**src/rtl/alut_age_checker22.sv**
```systemverilog
// alut_age_checker22 -- ALUT22 age checker.
//   Answers single-cycle in-date queries from the address checker and, on
//   command 2'b10, sweeps all 256 ALUT22 entries invalidating stale ones.
// Ports:
//   pclk22, p_reset22          clock / synchronous active-high reset
//   command                    2'b10 starts a sweep (ignored unless IDLE)
//   check_age22, last_accessed22  query request and timestamp under test
//   curr_time22, best_bfr_age22   current time, maximum allowed age
//   mem_read_data_age22        ALUT22 read data (one cycle after address)
//   age_confirmed22, age_ok22  query response pulse and result
//   mem_addr_age22, mem_write_age22, mem_write_data_age22  ALUT22 access
//   age_check_active22         sweep in progress
//   lst_inv_addr_cmd22, lst_inv_port_cmd22  last invalidated entry
//   inval_count22, sweep_done22  invalidation count, end-of-sweep pulse
module alut_age_checker22 (
  input  logic        pclk22,
  input  logic        p_reset22,
  input  logic [1:0]  command,
  input  logic        check_age22,
  input  logic [31:0] last_accessed22,
  input  logic [31:0] curr_time22,
  input  logic [31:0] best_bfr_age22,
  input  logic [82:0] mem_read_data_age22,
  output logic        age_confirmed22,
  output logic        age_ok22,
  output logic [7:0]  mem_addr_age22,
  output logic        mem_write_age22,
  output logic [82:0] mem_write_data_age22,
  output logic        age_check_active22,
  output logic [47:0] lst_inv_addr_cmd22,
  output logic [1:0]  lst_inv_port_cmd22,
  output logic [8:0]  inval_count22,
  output logic        sweep_done22
);

  typedef enum logic [2:0] {S_IDLE, S_RD, S_EVAL, S_WR, S_DONE} state_t;

  state_t      r_state, w_next;
  logic [7:0]  r_idx;
  logic [81:0] r_data;       // entry captured in EVAL; valid bit not needed
  logic        r_conf, r_ok;
  logic [47:0] r_lst_addr;
  logic [1:0]  r_lst_port;
  logic [8:0]  r_cnt;

  // Modular subtraction handles timer wrap without special cases.
  logic [31:0] w_age_q, w_age_e;
  logic        w_stale, w_last;

  assign w_age_q = curr_time22 - last_accessed22;
  assign w_age_e = curr_time22 - mem_read_data_age22[81:50];
  assign w_stale = mem_read_data_age22[82] && (w_age_e > best_bfr_age22);
  assign w_last  = (r_idx == 8'd255);

  always_comb begin
    w_next = r_state;
    case (r_state)
      S_IDLE: if (command == 2'b10) w_next = S_RD;
      S_RD:   w_next = S_EVAL;
      S_EVAL: begin
        if (w_stale)     w_next = S_WR;
        else if (w_last) w_next = S_DONE;
        else             w_next = S_RD;
      end
      S_WR:   w_next = w_last ? S_DONE : S_RD;
      S_DONE: w_next = S_IDLE;
      default: w_next = S_IDLE;
    endcase
  end

  always_ff @(posedge pclk22) begin
    if (p_reset22) begin
      r_state    <= S_IDLE;
      r_idx      <= '0;
      r_data     <= '0;
      r_conf     <= 1'b0;
      r_ok       <= 1'b0;
      r_lst_addr <= '0;
      r_lst_port <= '0;
      r_cnt      <= '0;
    end else begin
      r_state <= w_next;
      // Query path runs regardless of sweep state.
      r_conf  <= check_age22;
      r_ok    <= check_age22 && (w_age_q <= best_bfr_age22);
      case (r_state)
        S_IDLE: if (command == 2'b10) begin
          r_idx <= '0;
          r_cnt <= '0;
        end
        S_EVAL: begin
          r_data <= mem_read_data_age22[81:0];
          if (!w_stale && !w_last) r_idx <= r_idx + 8'd1;
        end
        S_WR: begin
          r_lst_addr <= r_data[47:0];
          r_lst_port <= r_data[49:48];
          r_cnt      <= r_cnt + 9'd1;
          if (!w_last) r_idx <= r_idx + 8'd1;
        end
        default: ;
      endcase
    end
  end

  always_comb begin
    mem_addr_age22       = '0;
    mem_write_age22      = 1'b0;
    mem_write_data_age22 = '0;
    case (r_state)
      S_RD, S_EVAL: mem_addr_age22 = r_idx;
      S_WR: begin
        mem_addr_age22       = r_idx;
        mem_write_age22      = 1'b1;
        mem_write_data_age22 = {1'b0, r_data};  // clear valid only
      end
      default: ;
    endcase
  end

  assign age_confirmed22    = r_conf;
  assign age_ok22           = r_ok;
  assign age_check_active22 = (r_state != S_IDLE);
  assign sweep_done22       = (r_state == S_DONE);
  assign lst_inv_addr_cmd22 = r_lst_addr;
  assign lst_inv_port_cmd22 = r_lst_port;
  assign inval_count22      = r_cnt;

endmodule

```
**config.mk**
```make
export PLATFORM = asap7
export DESIGN_NAME = alut_age_checker22
export DESIGN_NICKNAME = d
export VERILOG_FILES = /design/src/rtl/alut_age_checker22.sv
export SDC_FILE = /design/constraint.sdc
export NUM_CORES = 1
export LEC_CHECK = 0
export ABC_CLOCK_PERIOD_IN_PS = 605
export BUFFER_PORTS_ARGS = -buffer_cell BUFx2_ASAP7_75t_R
export CORE_MARGIN = 2
export CORE_UTILIZATION = 44
export CORNER = BC
export DETAILED_ROUTE_END_ITERATION = 10
export GPL_TIMING_DRIVEN = 0
export PLACE_DENSITY = 0.73
export SETUP_SLACK_MARGIN = 20.0
export SYNTH_ARGS = -nofsm -noshare
export SYNTH_HDL_FRONTEND = slang
export SYNTH_SLANG_ARGS = --single-unit
```
**constraint.sdc**
```tcl
# times in ps, capacitances in fF
create_clock -name pclk22 -period 605 [get_ports pclk22]
set_input_delay 121 -clock pclk22 [delete_from_list [all_inputs] [get_ports pclk22]]
set_output_delay 121 -clock pclk22 [all_outputs]
set_load 0.5 [all_outputs]
```
**asap7_excerpts/config.mk**
```make
# Some lines of asap7/config.mk
# A value set with ?= is a default, which the design's own settings replace.
export DONT_USE_CELLS          = *x1p*_ASAP7* *xp*_ASAP7*
export DONT_USE_CELLS          += SDF* ICG*
export MIN_ROUTING_LAYER       ?= M2
export MIN_CLK_ROUTING_LAYER   ?= M4
export MAX_ROUTING_LAYER       ?= M7
```
**asap7_excerpts/tech.lef**
```lef
# Some lines of asap7/lef/asap7_tech_1x_201209.lef
LAYER M1
  TYPE ROUTING ;
  DIRECTION VERTICAL ;
  PITCH 0.036 ;
  WIDTH 0.018 ;
END M1
LAYER M2
  TYPE ROUTING ;
  DIRECTION HORIZONTAL ;
  WIDTH 0.018 ;
  PITCH 0.045 0.036 ;
END M2
LAYER M3
  TYPE ROUTING ;
  DIRECTION VERTICAL ;
  PITCH 0.036 ;
  WIDTH 0.018 ;
END M3
LAYER M4
  TYPE ROUTING ;
  DIRECTION HORIZONTAL ;
  PITCH 0.048 ;
  WIDTH 0.024 ;
END M4
LAYER M5
  TYPE ROUTING ;
  DIRECTION VERTICAL ;
  PITCH 0.048 ;
  WIDTH 0.024 ;
END M5
LAYER M6
  TYPE ROUTING ;
  DIRECTION HORIZONTAL ;
  PITCH 0.064 ;
  WIDTH 0.032 ;
END M6
LAYER M7
  TYPE ROUTING ;
  DIRECTION VERTICAL ;
  PITCH 0.064 ;
  WIDTH 0.032 ;
  TYPE ROUTING ;
  DIRECTION VERTICAL ;
END M7
# Some lines of asap7/lef/asap7sc7p5t_28_R_1x_220121a.lef
SITE asap7sc7p5t
  CLASS CORE ;
  SIZE 0.054 BY 0.270 ;
END asap7sc7p5t
```
**asap7_excerpts/setRC.tcl**
```tcl
# Some lines of asap7/setRC.tcl
# kohm/um and fF/um, for estimates until the routed wires are extracted.
set_layer_rc -layer M2 -resistance 4.62311E-02 -capacitance 1.84542E-01
set_layer_rc -layer M3 -resistance 3.63251E-02 -capacitance 1.53955E-01
set_layer_rc -layer M4 -resistance 2.03083E-02 -capacitance 1.89434E-01
set_layer_rc -layer M5 -resistance 1.93005E-02 -capacitance 1.71593E-01
set_layer_rc -layer M6 -resistance 1.18619E-02 -capacitance 1.76146E-01
set_layer_rc -layer M7 -resistance 1.25311E-02 -capacitance 1.47030E-01
set_wire_rc -signal -resistance 3.23151E-02 -capacitance 1.73323E-01
set_wire_rc -clock -resistance 5.13971E-02 -capacitance 1.44549E-01
```
**asap7_excerpts/cells.lib**
```liberty
/* Excerpt of the cell library that the flow read, with its values unchanged. Cells: for some kinds
   of gate, the type with the most total area after synthesis of the first run. Some cells of the
   worst setup path after layout of the first run are included. Some of that path's arcs have their
   delay table, in full. Where several tables fit an arc's edges, the slowest sets its delay; tables
   that set no delay on this path are left out. The other tables are samples, cut to their first
   index points. Units and nominal conditions, the same in each file, are given once. Other cells,
   attributes and tables are omitted. */
/* asap7/lib/NLDM/asap7sc7p5t_AO_RVT_FF_nldm_211120.lib.gz */
library (asap7sc7p5t_AO_RVT_FF_nldm_211120) {
  delay_model : table_lookup;
  capacitive_load_unit (1,ff);
  leakage_power_unit : "1pW";
  time_unit : "1ps";
  voltage_unit : "1V";
  input_threshold_pct_fall : 50;
  input_threshold_pct_rise : 50;
  nom_temperature : 0;
  nom_voltage : 0.77;
  output_threshold_pct_fall : 50;
  output_threshold_pct_rise : 50;
  slew_lower_threshold_pct_fall : 10;
  slew_lower_threshold_pct_rise : 10;
  slew_upper_threshold_pct_fall : 90;
  slew_upper_threshold_pct_rise : 90;
  operating_conditions (PVT_0P77V_0C) {
    process : 1;
    temperature : 0;
    voltage : 0.77;
  }
  lu_table_template (delay_template_7x7_x1) {
    variable_1 : input_net_transition;
    variable_2 : total_output_net_capacitance;
  }
  cell (AO21x2_ASAP7_75t_R) {
    area : 0.10206;
    pin (Y) {
      direction : output;
      function : "(A1 * A2) + (B)";
      timing () {
        related_pin : "B";
        timing_sense : positive_unate;
        timing_type : combinational;
        when : "(!A1 * A2)";
        cell_rise (delay_template_7x7_x1) {
          index_1 ("5, 10, 20, 40, 80, 160, 320");
          index_2 ("1.44, 2.88, 5.76, 11.52, 23.04, 46.08, 92.16");
          values ( \
            "11.8225, 14.0856, 18.1421, 25.875, 41.1293, 71.5359, 132.269", \
            "13.3961, 15.6574, 19.7166, 27.4601, 42.7185, 73.1292, 133.864", \
            "15.9764, 18.2653, 22.3374, 30.0745, 45.3483, 75.7634, 136.507", \
            "19.4953, 21.8314, 25.9568, 33.7272, 49.038, 79.4501, 140.198", \
            "23.9711, 26.4113, 30.6222, 38.3914, 53.7344, 84.267, 144.957", \
            "29.3924, 32.0813, 36.4641, 44.2767, 59.5077, 89.9553, 150.651", \
            "35.201, 38.3243, 43.0847, 51.0984, 66.3452, 96.8847, 157.531" \
          );
        }
      }
    }
    pin (A1) {
      direction : input;
      capacitance : 0.619635;
      rise_capacitance : 0.619635;
      fall_capacitance : 0.612907;
    }
    pin (A2) {
      direction : input;
      capacitance : 0.635558;
      rise_capacitance : 0.635482;
      fall_capacitance : 0.635558;
    }
    pin (B) {
      direction : input;
      capacitance : 0.635811;
      rise_capacitance : 0.628616;
      fall_capacitance : 0.635811;
    }
  }
}
/* asap7/lib/NLDM/asap7sc7p5t_INVBUF_RVT_FF_nldm_220122.lib.gz */
library (asap7sc7p5t_INVBUF_RVT_FF_nldm_211120) {
  lu_table_template (delay_template_7x7_x1) {
    variable_1 : input_net_transition;
    variable_2 : total_output_net_capacitance;
  }
  cell (INVx1_ASAP7_75t_R) {
    area : 0.04374;
    pin (Y) {
      direction : output;
      function : "!A";
      timing () {
        related_pin : "A";
        timing_sense : negative_unate;
        timing_type : combinational;
        cell_rise (delay_template_7x7_x1) {
          index_1 ("5, 10, 20, 40, 80, 160, 320");
          index_2 ("0.72, 1.44, 2.88, 5.76, 11.52, 23.04, 46.08");
          values ( \
            "5.14806, 7.10554, 10.9386, 18.4988, 33.611, 63.8098, 124.057", \
            "6.61307, 8.77241, 12.5882, 20.1878, 35.2695, 65.3812, 125.717", \
            "8.68634, 11.5546, 16.0743, 23.6779, 38.7117, 68.7532, 129.057", \
            "11.5826, 15.3862, 21.4407, 30.6086, 45.8807, 76.0423, 136.01", \
            "15.5679, 20.7902, 28.861, 41.2033, 59.6935, 89.9615, 149.886", \
            "21.3729, 28.3053, 39.0587, 55.8996, 80.5968, 117.616, 178.899", \
            "30.1036, 39.2435, 53.6985, 75.924, 109.691, 159.007, 233.942" \
          );
        }
      }
    }
    pin (A) {
      direction : input;
      capacitance : 0.683716;
      rise_capacitance : 0.683678;
      fall_capacitance : 0.683716;
    }
  }
}
/* asap7/lib/NLDM/asap7sc7p5t_OA_RVT_FF_nldm_211120.lib.gz */
library (asap7sc7p5t_OA_RVT_FF_nldm_211120) {
  cell (OA211x2_ASAP7_75t_R) {
    area : 0.11664;
    leakage_power () {
      value : 109.87;
    }
    pin (Y) {
      direction : output;
      function : "(A1 * B * C) + (A2 * B * C)";
    }
    pin (A1) {
      direction : input;
      capacitance : 0.541166;
      rise_capacitance : 0.536639;
      fall_capacitance : 0.541166;
    }
    pin (A2) {
      direction : input;
      capacitance : 0.570419;
      rise_capacitance : 0.570067;
      fall_capacitance : 0.570419;
    }
    pin (B) {
      direction : input;
      capacitance : 0.437017;
      rise_capacitance : 0.437017;
      fall_capacitance : 0.430291;
    }
    pin (C) {
      direction : input;
      capacitance : 0.447261;
      rise_capacitance : 0.447261;
      fall_capacitance : 0.439142;
    }
  }
}
/* asap7/lib/NLDM/asap7sc7p5t_SIMPLE_RVT_FF_nldm_211120.lib.gz */
library (asap7sc7p5t_SIMPLE_RVT_FF_nldm_250407) {
  power_lut_template (power_template_7x7) {
    variable_1 : input_transition_time;
    variable_2 : total_output_net_capacitance;
  }
  cell (NAND2x1_ASAP7_75t_R) {
    area : 0.08748;
    cell_leakage_power : 73.0228;
    leakage_power () {
      value : 73.0228;
    }
    pin (Y) {
      direction : output;
      function : "(!A) + (!B)";
    }
    pin (A) {
      direction : input;
      capacitance : 1.07898;
      rise_capacitance : 1.07898;
      fall_capacitance : 1.04531;
    }
    pin (B) {
      direction : input;
      capacitance : 1.08055;
      rise_capacitance : 1.07894;
      fall_capacitance : 1.08055;
    }
  }
  cell (XNOR2x2_ASAP7_75t_R) {
    area : 0.16038;
    cell_leakage_power : 154.365;
    leakage_power () {
      value : 154.365;
    }
    pin (Y) {
      direction : output;
      function : "(A * B) + (!A * !B)";
      internal_power () {
        related_pin : "B";
        rise_power (power_template_7x7) {
          index_1 ("5, 10, 20");
          index_2 ("1.44, 2.88, 5.76");
          values ( \
            "1.28126, 1.30148, 1.31864", \
            "1.26902, 1.28803, 1.30624", \
            "1.2616, 1.28099, 1.29937" \
          );
        }
      }
    }
    pin (A) {
      direction : input;
      capacitance : 1.08224;
      rise_capacitance : 1.07583;
      fall_capacitance : 1.08224;
    }
    pin (B) {
      direction : input;
      capacitance : 1.01434;
      rise_capacitance : 1.01434;
      fall_capacitance : 0.918217;
    }
  }
}
/* asap7/lib/NLDM/asap7sc7p5t_SEQ_RVT_FF_nldm_220123.lib */
library (asap7sc7p5t_SEQ_RVT_FF_nldm_220123) {
  power_lut_template (passive_power_template_7x1) {
    variable_1 : input_transition_time;
  }
  cell (DFFHQNx1_ASAP7_75t_R) {
    area : 0.2916;
    leakage_power () {
      value : 150.698;
    }
    pin (QN) {
      direction : output;
      function : "IQN";
    }
    pin (CLK) {
      direction : input;
      capacitance : 0.52201;
      rise_capacitance : 0.517449;
      fall_capacitance : 0.52201;
      internal_power () {
        when : "(!D * !QN)";
        fall_power (passive_power_template_7x1) {
          index_1 ("5, 10");
          values ( \
            "0.729938, 0.724046" \
          );
        }
      }
    }
    pin (D) {
      direction : input;
      capacitance : 0.62135;
      rise_capacitance : 0.62135;
      fall_capacitance : 0.619256;
    }
    ff (IQN,IQNN) {
      clocked_on : "CLK";
      next_state : "!D";
    }
  }
}
```
* After elaboration in Yosys (flattened, before gate mapping) *
Index checks and enable logic that the tools add are counted.

word-level totals
  register bits = 154
  bits in latches = 0
  bits in writable memories = 0
  memory bits (read-only) = 0
  input port bits = 184
  output and inout port bits = 155
  logic and storage cells = 48
  memories = 0

operators by class
  add/sub/neg operators = 4
  multiply operators = 0
  div/mod/pow operators = 0
  order comparisons = 2
  equal/unequal tests = 9
  shifts and indexed selects = 0
  mux-type cells = 13
  bitwise logic cells = 0
  reduce and logical (&&, ||, !) cells = 12

operators by type and width
  cell                                                                    count
  82-bit two-way mux                                                      1
  32-bit subtractor                                                       2
  32-bit > comparator                                                     1
  32-bit less-or-equal comparator                                         1
  8-bit two-way mux                                                       4
  8-bit one-hot mux with 3 select lines                                   1
  9-bit one-hot mux with 2 select lines                                   1
  3-bit one-hot mux with 4 select lines                                   1
  9-bit by 1-bit adder with 9-bit output (second input constant)          1
  3-bit two-way mux                                                       3
  9-bit two-way mux                                                       1
  8-bit by 1-bit adder with 8-bit output (second input constant)          1
  8-bit equality test (second input constant)                             1
  3-bit by 2-bit equality test with 1-bit output (second input constant)  2
  2-bit != test (second input constant)                                   3
  3-bit nonzero test                                                      2
  4-bit AND reduction                                                     1
  3-bit by 1-bit equality test with 1-bit output (second input constant)  1
  3-bit equality test (second input constant)                             1
  1-bit logical AND                                                       3
  3-bit zero test                                                         1
  3-bit OR reduction                                                      1
  2-bit equality test (second input constant)                             1
  1-bit zero test                                                         2
  other kinds (3)                                                         3

* Logic depth before layout (Yosys ltp) *
Gate-level depths: netlist of the first run.

  word-level depth = 7
  mapped depth = 17
  gate-level depth less buffers = 16

* Worst setup path after synthesis of the first run *
OpenSTA, ideal clock, no wires.

  path type = in2reg
  start = input port curr_time22[0]
  end = register r_idx[2]
  setup time = 15.1 ps
  arrival time = 472.7 ps
  data required time = 589.9 ps
  path slack = 117.2 ps
  cell stages on the path = 17
  path buffers = 1
  cells stage by stage = INVx1 -> AND2x2 -> FAx1 -> MAJx2 -> OA211x2 -> OA211x2 -> OR2x2 -> AO22x1 -> OA221x2 -> XNOR2x2 -> AND5x1 -> AND4x1 -> OR3x2 -> AO21x2 -> BUFx6f -> AND5x1 -> OA21x2

between the ends
  longest elaborated chain between the ends = 7

RTL lines
  what                                  RTL line  source
  start, declared                       21        input logic [31:0] curr_time22,
  32-bit subtractor                     51        assign w_age_e = curr_time22 - mem_read_data_age22[81:50];
  32-bit > comparator                   52        assign w_stale = mem_read_data_age22[82] && (w_age_e > best_bfr_age22);
  1-bit logical AND                     52
  1-bit zero test                       93        if (!w_stale && !w_last) r_idx <= r_idx + 8'd1;
  1-bit logical AND                     93
  2-bit != test (no source line)        -
  4-bit AND reduction (no source line)  -
  end signal, assigned                  93
  end signal, assigned                  99        if (!w_last) r_idx <= r_idx + 8'd1;
  end, declared                         39        logic [7:0] r_idx;

No other way between the ends.
A chain may end at the register's enable or synchronous reset.

* Final worst setup path of the first run *
Same ends and word-level chain as after synthesis.

* Use of the excerpt's cells after synthesis of the first run *
instances and area
  cell type                      count  area of all instances (sq um)
  DFFHQNx1                       154    44.906
  XNOR2x2                        106    17.000
  OA211x2                        118    13.764
  NAND2x1                        151    13.209
  INVx1                          178    7.786
  AO21x2                         3      0.306
  types not in the excerpt (45)  944    101.462
  all cells                      1,654  198.434

* Slew, load and delay along the final worst setup path of the first run *
Extracted parasitics: loads include the wires, and delays are computed at the effective capacitance, not at the whole load.

launch
  path type = in2reg
  input arrival = 121.0 ps

arc by arc
  cell type  timing arc  edges         input wire delay (ps)  input transition (ps)  fanout  load (fF)  cell delay (ps)  arrival at the output (ps)
  BUFx2      A -> Y      fall -> fall  0.1                    0.2                    5       4.85       16.3             137.4
  INVx1      A -> Y      fall -> rise  0.7                    16.3                   4       3.01       15.0             153.1
  AND2x2     B -> Y      rise -> rise  0.2                    21.7                   1       1.70       19.4             172.7
  FAx1       CI -> CON   rise -> fall  0.1                    9.4                    2       2.21       18.5             191.3
  MAJx2      C -> Y      fall -> fall  0.2                    33.0                   2       1.63       26.1             217.6
  OA21x2     A2 -> Y     fall -> fall  0.2                    9.5                    2       2.12       19.2             236.9
  AO221x1    A1 -> Y     fall -> fall  0.2                    10.0                   3       3.58       29.6             266.8
  AO21x1     A1 -> Y     fall -> fall  1.0                    23.9                   3       3.69       26.9             294.7
  AO21x1     A2 -> Y     fall -> fall  1.0                    22.9                   4       5.21       29.2             325.0
  AO21x1     A1 -> Y     fall -> fall  0.2                    30.3                   2       2.56       25.8             350.9
  XNOR2x2    A -> Y      fall -> rise  0.5                    16.9                   1       1.25       22.9             374.3
  AND5x2     C -> Y      rise -> rise  0.2                    8.4                    3       2.56       30.1             404.5
  AND4x1     B -> Y      rise -> rise  0.2                    15.2                   2       1.97       26.8             431.5
  OR3x2      C -> Y      rise -> rise  0.1                    18.2                   2       2.06       17.2             448.9
  AO21x2     B -> Y      rise -> rise  0.1                    9.3                    1       1.37       13.1             462.0
  BUFx6f     A -> Y      rise -> rise  0.1                    8.2                    9       9.68       14.9             477.0
  AND5x1     C -> Y      rise -> rise  2.0                    15.4                   1       0.75       29.9             508.9
  OA21x2     A2 -> Y     rise -> rise  0.1                    12.8                   1       0.68       16.0             524.9

at the end point
  arrival time = 525.0 ps
  data required time = 660.1 ps
  path slack = 135.2 ps

==> results of run 1 <==
-- synthesized netlist by cell type, drive strengths merged (5+ instances only) --
master	instances
OR4	14
AND4	24
BUF	78
NOR2	114
AND5	9
AO22	24
AND2	152
OA21	106
AO21	62
OAI22	7
OR3	36
NOR3	9
OR2	46
AOI21	18
OA31	10
XNOR2	116
INV	178
AO31	11
AO32	17
AO221	24
DFFHQN	154
OA22	10
OAI21	16
NAND3	7
AND3	41
MAJ	41
OA211	118
OA221	5
NAND2	151
XOR2	31
-- registers in the layout, indices dropped and copies added, names as in the netlist --
register            flops
r_data                 82
lst_inv_addr_cmd22     48
inval_count22           9
r_idx                   8
r_state                 3
lst_inv_port_cmd22      2
age_confirmed22         1
age_ok22                1
-- worst max-delay path: cells and delay by family --
kind                     cells  cell delay (ps)
adder cells (fa/ha/maj)      2               45
XOR/XNOR                     1               23
AND/OR/NAND/NOR              5              123
buffers and inverters        3               46
AO/OA/AOI/OAI                7              160
-- where the power goes --
group	total, mW	switching, mW	internal, mW
Combinational	0.507	0.239	0.267
Sequential	0.418	0.0114	0.407
Clock	0.421	0.180	0.241
-- worst paths after layout --
path             startpoint  slack (ps)    endpoint  cells after the start
max          curr_time22[0]         135    r_idx[2]                     18
max reg2reg        r_idx[0]         354    r_idx[6]                     10
min reg2reg      r_state[0]          49  r_state[2]                      2
min              r_state[0]          49  r_state[2]                      2
-- through the flow --
| step | cell area, sq um | util (%) |
|---|---|---|
| floorplan | 198 | - |
| global placement | 226 | 50.7 |
| detailed placement | 226 | 50.7 |
| CTS | 232 | 52.1 |
| global route | 232 | 52.1 |
| finish | 232 | 52.1 |
-- cells by family after synthesis --
group	share of synthesized area, %
compound gates	27.4
xor+xnor	12.0
other cells	0.0220
simple gates	28.0
buf+inv	7.08
flops	22.6
fa+ha+maj	2.92
-- cell type report --
cell class	instances	area, sq um
multi-input cells	1243	139
clock inverters	10	1.50
inverters	178	7.79
plain buffers	78	6.27
fillers	2337	214
clock buffers	22	4.83
tie cells	1	0.0437
flip-flops and latches	154	44.9
repair buffers	315	23.0
well taps	156	4.55
-- layer usage --
| layer | global-route usage [%] | wire length [microns] |
|---|---|---|
| M5 | 3.77 | 284 |
| M2 | 22.1 | 2020 |
| M3 | 19.9 | 2570 |
| M6 | 0 | 1 |
| M4 | 5.14 | 762 |
| M7 | 0 | 0 |
==> flow_summary.ini, run 1 <==
[floorplanning]
die_area_sq_um = 637
fp.dieW_microns = 25.2
io_pins = 339
die_h_microns = 25.2
coreArea_sq_um = 446
start_util_pct = 44.5
rows = 78

[final_layout]
diodes = 0
syn_to_final_growth_pct = 17.1
fin_cells = 2157
final_cell_mix = BUFx2 (379), INVx1 (178), DFFHQNx1 (154)
final_common_cell = BUFx2
nNetsFinal = 2174
drive_gt1_share_pct = 53.9

[setup_path]
crit_top_cell = AO21x1
path_cells = BUFx2, INVx1, AND2x2, FAx1, MAJx2, OA21x2, AO221x1, AO21x1, AO21x1, AO21x1, XNOR2x2, AND5x2, AND4x1, OR3x2, AO21x2, BUFx6f, AND5x1, OA21x2
start_kind = primary input
endpoint_kind = register
cp_slowest_cell = AND5x2
crit_arrival_ps = 525
critical_path_class = in -> reg
cp_max_fo = 9
cp_data_required_time_ps = 660
slowest_delay_ps = 30

[detailed_routing]
drt-pass1-iter-count = 4
viasPerCell = 7.64
drc = 0
initialDrtViolationCount = 265
drt_wl_total_mm = 5.64
wl_per_cell_microns = 2.61
dr_total_vias = 16500
antenna_left = 0

[grt]
overflow = 0
grt_max_degree = 17
grtUsageTotal_pct = 10.4
grt_pass1_wl_mm = 8.39
grt_pass1_vias = 15000

[sta]
finalSetupViolations = 0
finalCritPeriodShare_pct = 77.7
clock_skew_ps = 7.45
slew_headroom_pct = 78.1
fin_ws_ps = 135
min_period_ps = 470
rsz0062_at_grt = false
max_freq_ghz = 2.13
maxSlewViolCount = 0
tns_ps = 0
finalHoldViolCount = 0
worst_pin_slew_ps = 70.2
hold_ws_ps = 49.2

[yosys]
synth_nets = 1840
synth_top_area_share_pct = 22.6
synth_area_sq_um = 198
async_reset_ff_share_pct = 0
avgSynthCellArea_sq_um = 0.120
synth_cells = 1654
synth_area_leaders = DFFHQNx1 (23%), XNOR2x2 (8.6%), OA211x2 (6.9%)
ys_warn_count = 1
synth.largest_area_cell = DFFHQNx1
ys_seq_area_share_pct = 22.6
synth-seq-cells = 154
synth.distinct_cells = 51
ys.flop_type = DFFHQNx1

[clock_tree]
postCtsHoldBufs = 0
cts_buffer_depth = 2
htreeDepth = 4
cts.sinks = 154
clkLatencyLatePin_ps = 70
cts_tree = built
cts_setup_buffers = 0
path_clk_slew_ps = 14
cts_resized = 0
cts_made_buffers = 17
cts_root_buf = BUFx4

[place]
gpl.final_weighted_congestion = 0.626
place_inst = 2125
io_buffers = 315
dp_hpwl_mm = 4.80
dp_slack_ps = 70.2

[run]
drv_cap = 0

[pwr]
total_leakage_power_nw = 160
vdd_drop_max_mv = 3.24
power_density_nw_per_um2 = 5800
p_total_mw = 1.35

[run_status]
status = complete, no violations

[hold_path]
hp-class = reg -> reg
No activity file was read; power rests on OpenSTA's default activity.
==> run 2: changes to the inputs <==
Settings changed: ABC_AREA set to 1, ABC_CLOCK_PERIOD_IN_PS 605 to 470, PLACE_DENSITY 0.73 to 0.72.
Clock period 605 ps to 470 ps, I/O delays scaled along.
==> run 2 against run 1 <==
  * Clock-buffer cell count increased by 1
  * Final area increased by 8.9%
  * Flip-flop and latch count did not move
  * Critical endpoint is now r_idx[1]
  * Largest power group unchanged
==> flow_summary.ini, run 2 <==
[yosys]
synth_top_area_share_pct = 20.7
avgSynthCellArea_sq_um = 0.109
async_reset_ff_share_pct = 0
synth_nets = 2172
synth_area_sq_um = 217
ys.flop_type = DFFHQNx1
synth.largest_area_cell = DFFHQNx1
yosys-top-cells-count = INVx1 (328), NOR2x1 (282), NAND2x1 (230)
synth-seq-cells = 154
synth_cells = 1986
ys_warn_count = 1
synth.distinct_cells = 43
ys_seq_area_share_pct = 20.7
synth_area_leaders = DFFHQNx1 (21%), NOR2x1 (11%), NAND2x1 (9.3%)
synth_most_common_cell = INVx1

[detailed_routing]
drt_wl_total_mm = 5.89
drt-pass1-iter-count = 4
antenna_left = 0
dr_total_vias = 17400
wl_per_cell_microns = 2.35
viasPerCell = 6.92
initialDrtViolationCount = 304
drc = 0

[sta]
finalCritPeriodShare_pct = 90.9
hold_ws_ps = 37.6
worst_pin_slew_ps = 53.7
slew_headroom_pct = 83.2
max_freq_ghz = 2.34
clock_skew_ps = 4.98
rsz0062_at_grt = false
tns_ps = 0
maxSlewViolCount = 0
finalHoldViolCount = 0
finalSetupViolations = 0
min_period_ps = 427

[setup_path]
path_delay_family = simple AND/OR/NAND/NOR gates
cp_max_fo = 5
slowest_delay_ps = 30
r2r_cells = 8
worstSetupPathDepth = 26
cp_slowest_cell = FAx1
crit_top_cell = NAND2x1
crit_arrival_ps = 472
timing.rr.end = r_data[61]
endpoint_kind = register
start_kind = primary input
worstSetupEndpoint = r_idx[1]
critical_path_class = in -> reg
path_buf_inv = 6
reg2reg_from = r_state[1]
cp-startpoint = curr_time22[0]
cp_data_required_time_ps = 515
reg2reg_setup_slack_ps = 206

[clock_tree]
cts_root_buf = BUFx8
cts_buffer_depth = 2
cts_setup_buffers = 0
cts.sinks = 154
path_clk_slew_ps = 10
cts_made_buffers = 17
cts_resized = 0
cts_tree = built
postCtsHoldBufs = 0
clkLatencyLatePin_ps = 59
htreeDepth = 4

[pwr]
switching_share_pct = 34.8
p_comb_share_pct = 39.4
seq_power_share_pct = 28.5
switchingPower_uw = 698
p_int_mw = 1.31
total_leakage_power_nw = 166
vdd_drop_max_mv = 8.28
p_total_mw = 2.01
clockPowerShare_pct = 32.1
power_density_nw_per_um2 = 7930

[final_layout]
final_cell_mix = BUFx2 (380), INVx1 (328), NOR2x1 (282)
fin_cells = 2509
drive_gt1_share_pct = 36.2
final_common_cell = BUFx2
largest_register = r_data
diodes = 0
syn_to_final_growth_pct = 16.7
finish.instance_area_sq_um = 253
largest_reg_flops = 82
nNetsFinal = 2522

[floorplanning]
coreArea_sq_um = 483
fp.dieW_microns = 26.2
rows = 81
die_area_sq_um = 686
die_h_microns = 26.2
start_util_pct = 44.9
io_pins = 339

[place]
place_area_sq_um = 245
place_inst = 2474
dp_hpwl_mm = 5.28
gpl.final_weighted_congestion = 0.615
io_buffers = 326

[grt]
grtUsageTotal_pct = 10.1
overflow = 0
grt_util_m2_pct = 21.9
grt-busiest-layer = M2
grt_pass1_wl_mm = 8.74
grt_max_degree = 17
grt_pass1_vias = 16300
m3_usage_pct = 20.6
grt.m4_usage_pct = 3.95

[run_status]
status = complete, no violations

[hold_path]
hp-class = reg -> reg

[run]
drv_cap = 0
## run 2: worst min-delay path by stage
| stage | startpoint | end | slack (ps) | cells past startpoint |
|---|---|---|---|---|
| 3_5_place_dp | r_data[66] | r_data[66] | 38 | 1 |
| 4_1_cts | r_data[66] | r_data[66] | 38 | 1 |
| 6_report | r_data[63] | r_data[63] | 38 | 1 |
| 3_3_place_gp | r_data[61] | r_data[61] | 37 | 1 |
| 2_1_floorplan | r_data[51] | r_data[51] | 37 | 1 |
| 5_1_grt | r_data[66] | r_data[66] | 39 | 1 |
## run 2: power groups by stage
| stage | logic, mW | clock network (mW) | registers, mW |
|---|---|---|---|
| 6_report | 0.790 | 0.644 | 0.572 |
| 5_1_grt | 0.824 | 0.662 | 0.573 |
| 4_1_cts | 0.787 | 0.647 | 0.572 |
| 3_5_place_dp | 0.785 | 0 | 0.586 |
| 3_3_place_gp | 0.776 | 0 | 0.585 |
| 2_1_floorplan | 0.669 | 0 | 0.582 |
## run 2: routing by layer
layer / part of all wire [%] / wire length (microns) / vias up
M7: 0 / 0 / -
M6: 0 / 0 / 0
M5: 4.4 / 257 / 2
M4: 12 / 726 / 192
M3: 47 / 2760 / 993
M2: 37 / 2150 / 9212
M1: - / - / 6970
## run 2: kinds of logic (layout without fill, tap and decap cells)
family	count (synthesis)	after routing	synth area share [%]
AOI/OAI and AO/OA	518	518	26.2
xor gates and xnor gates	127	127	9.44
adders and majority gates	15	15	0.976
buffers and inverters	402	763	9.31
DFF	154	154	20.7
other	1	1	0.0202
and+or+nand+nor	769	769	33.4
## run 2: area by class of cell
type,instances,area [sq um]
multi-input combinational,1429,152
inverter,339,15.0
timing repair buffer,331,24.2
sequential,154,44.9
buffer,63,5.18
clock inverter,7,0.627
fill,2632,230
tap,162,4.72
clock buffer,23,6.72
tie,1,0.0437
## run 2: through the flow
stage / setup slack (ps) / utilization [%]
floorplan: 31.2 / -
global placement: -31.1 / 50.8
detailed placement: -38.9 / 50.8
CTS: 22.7 / 52.3
global route: 27.2 / 52.4
finish: 42.6 / 52.4
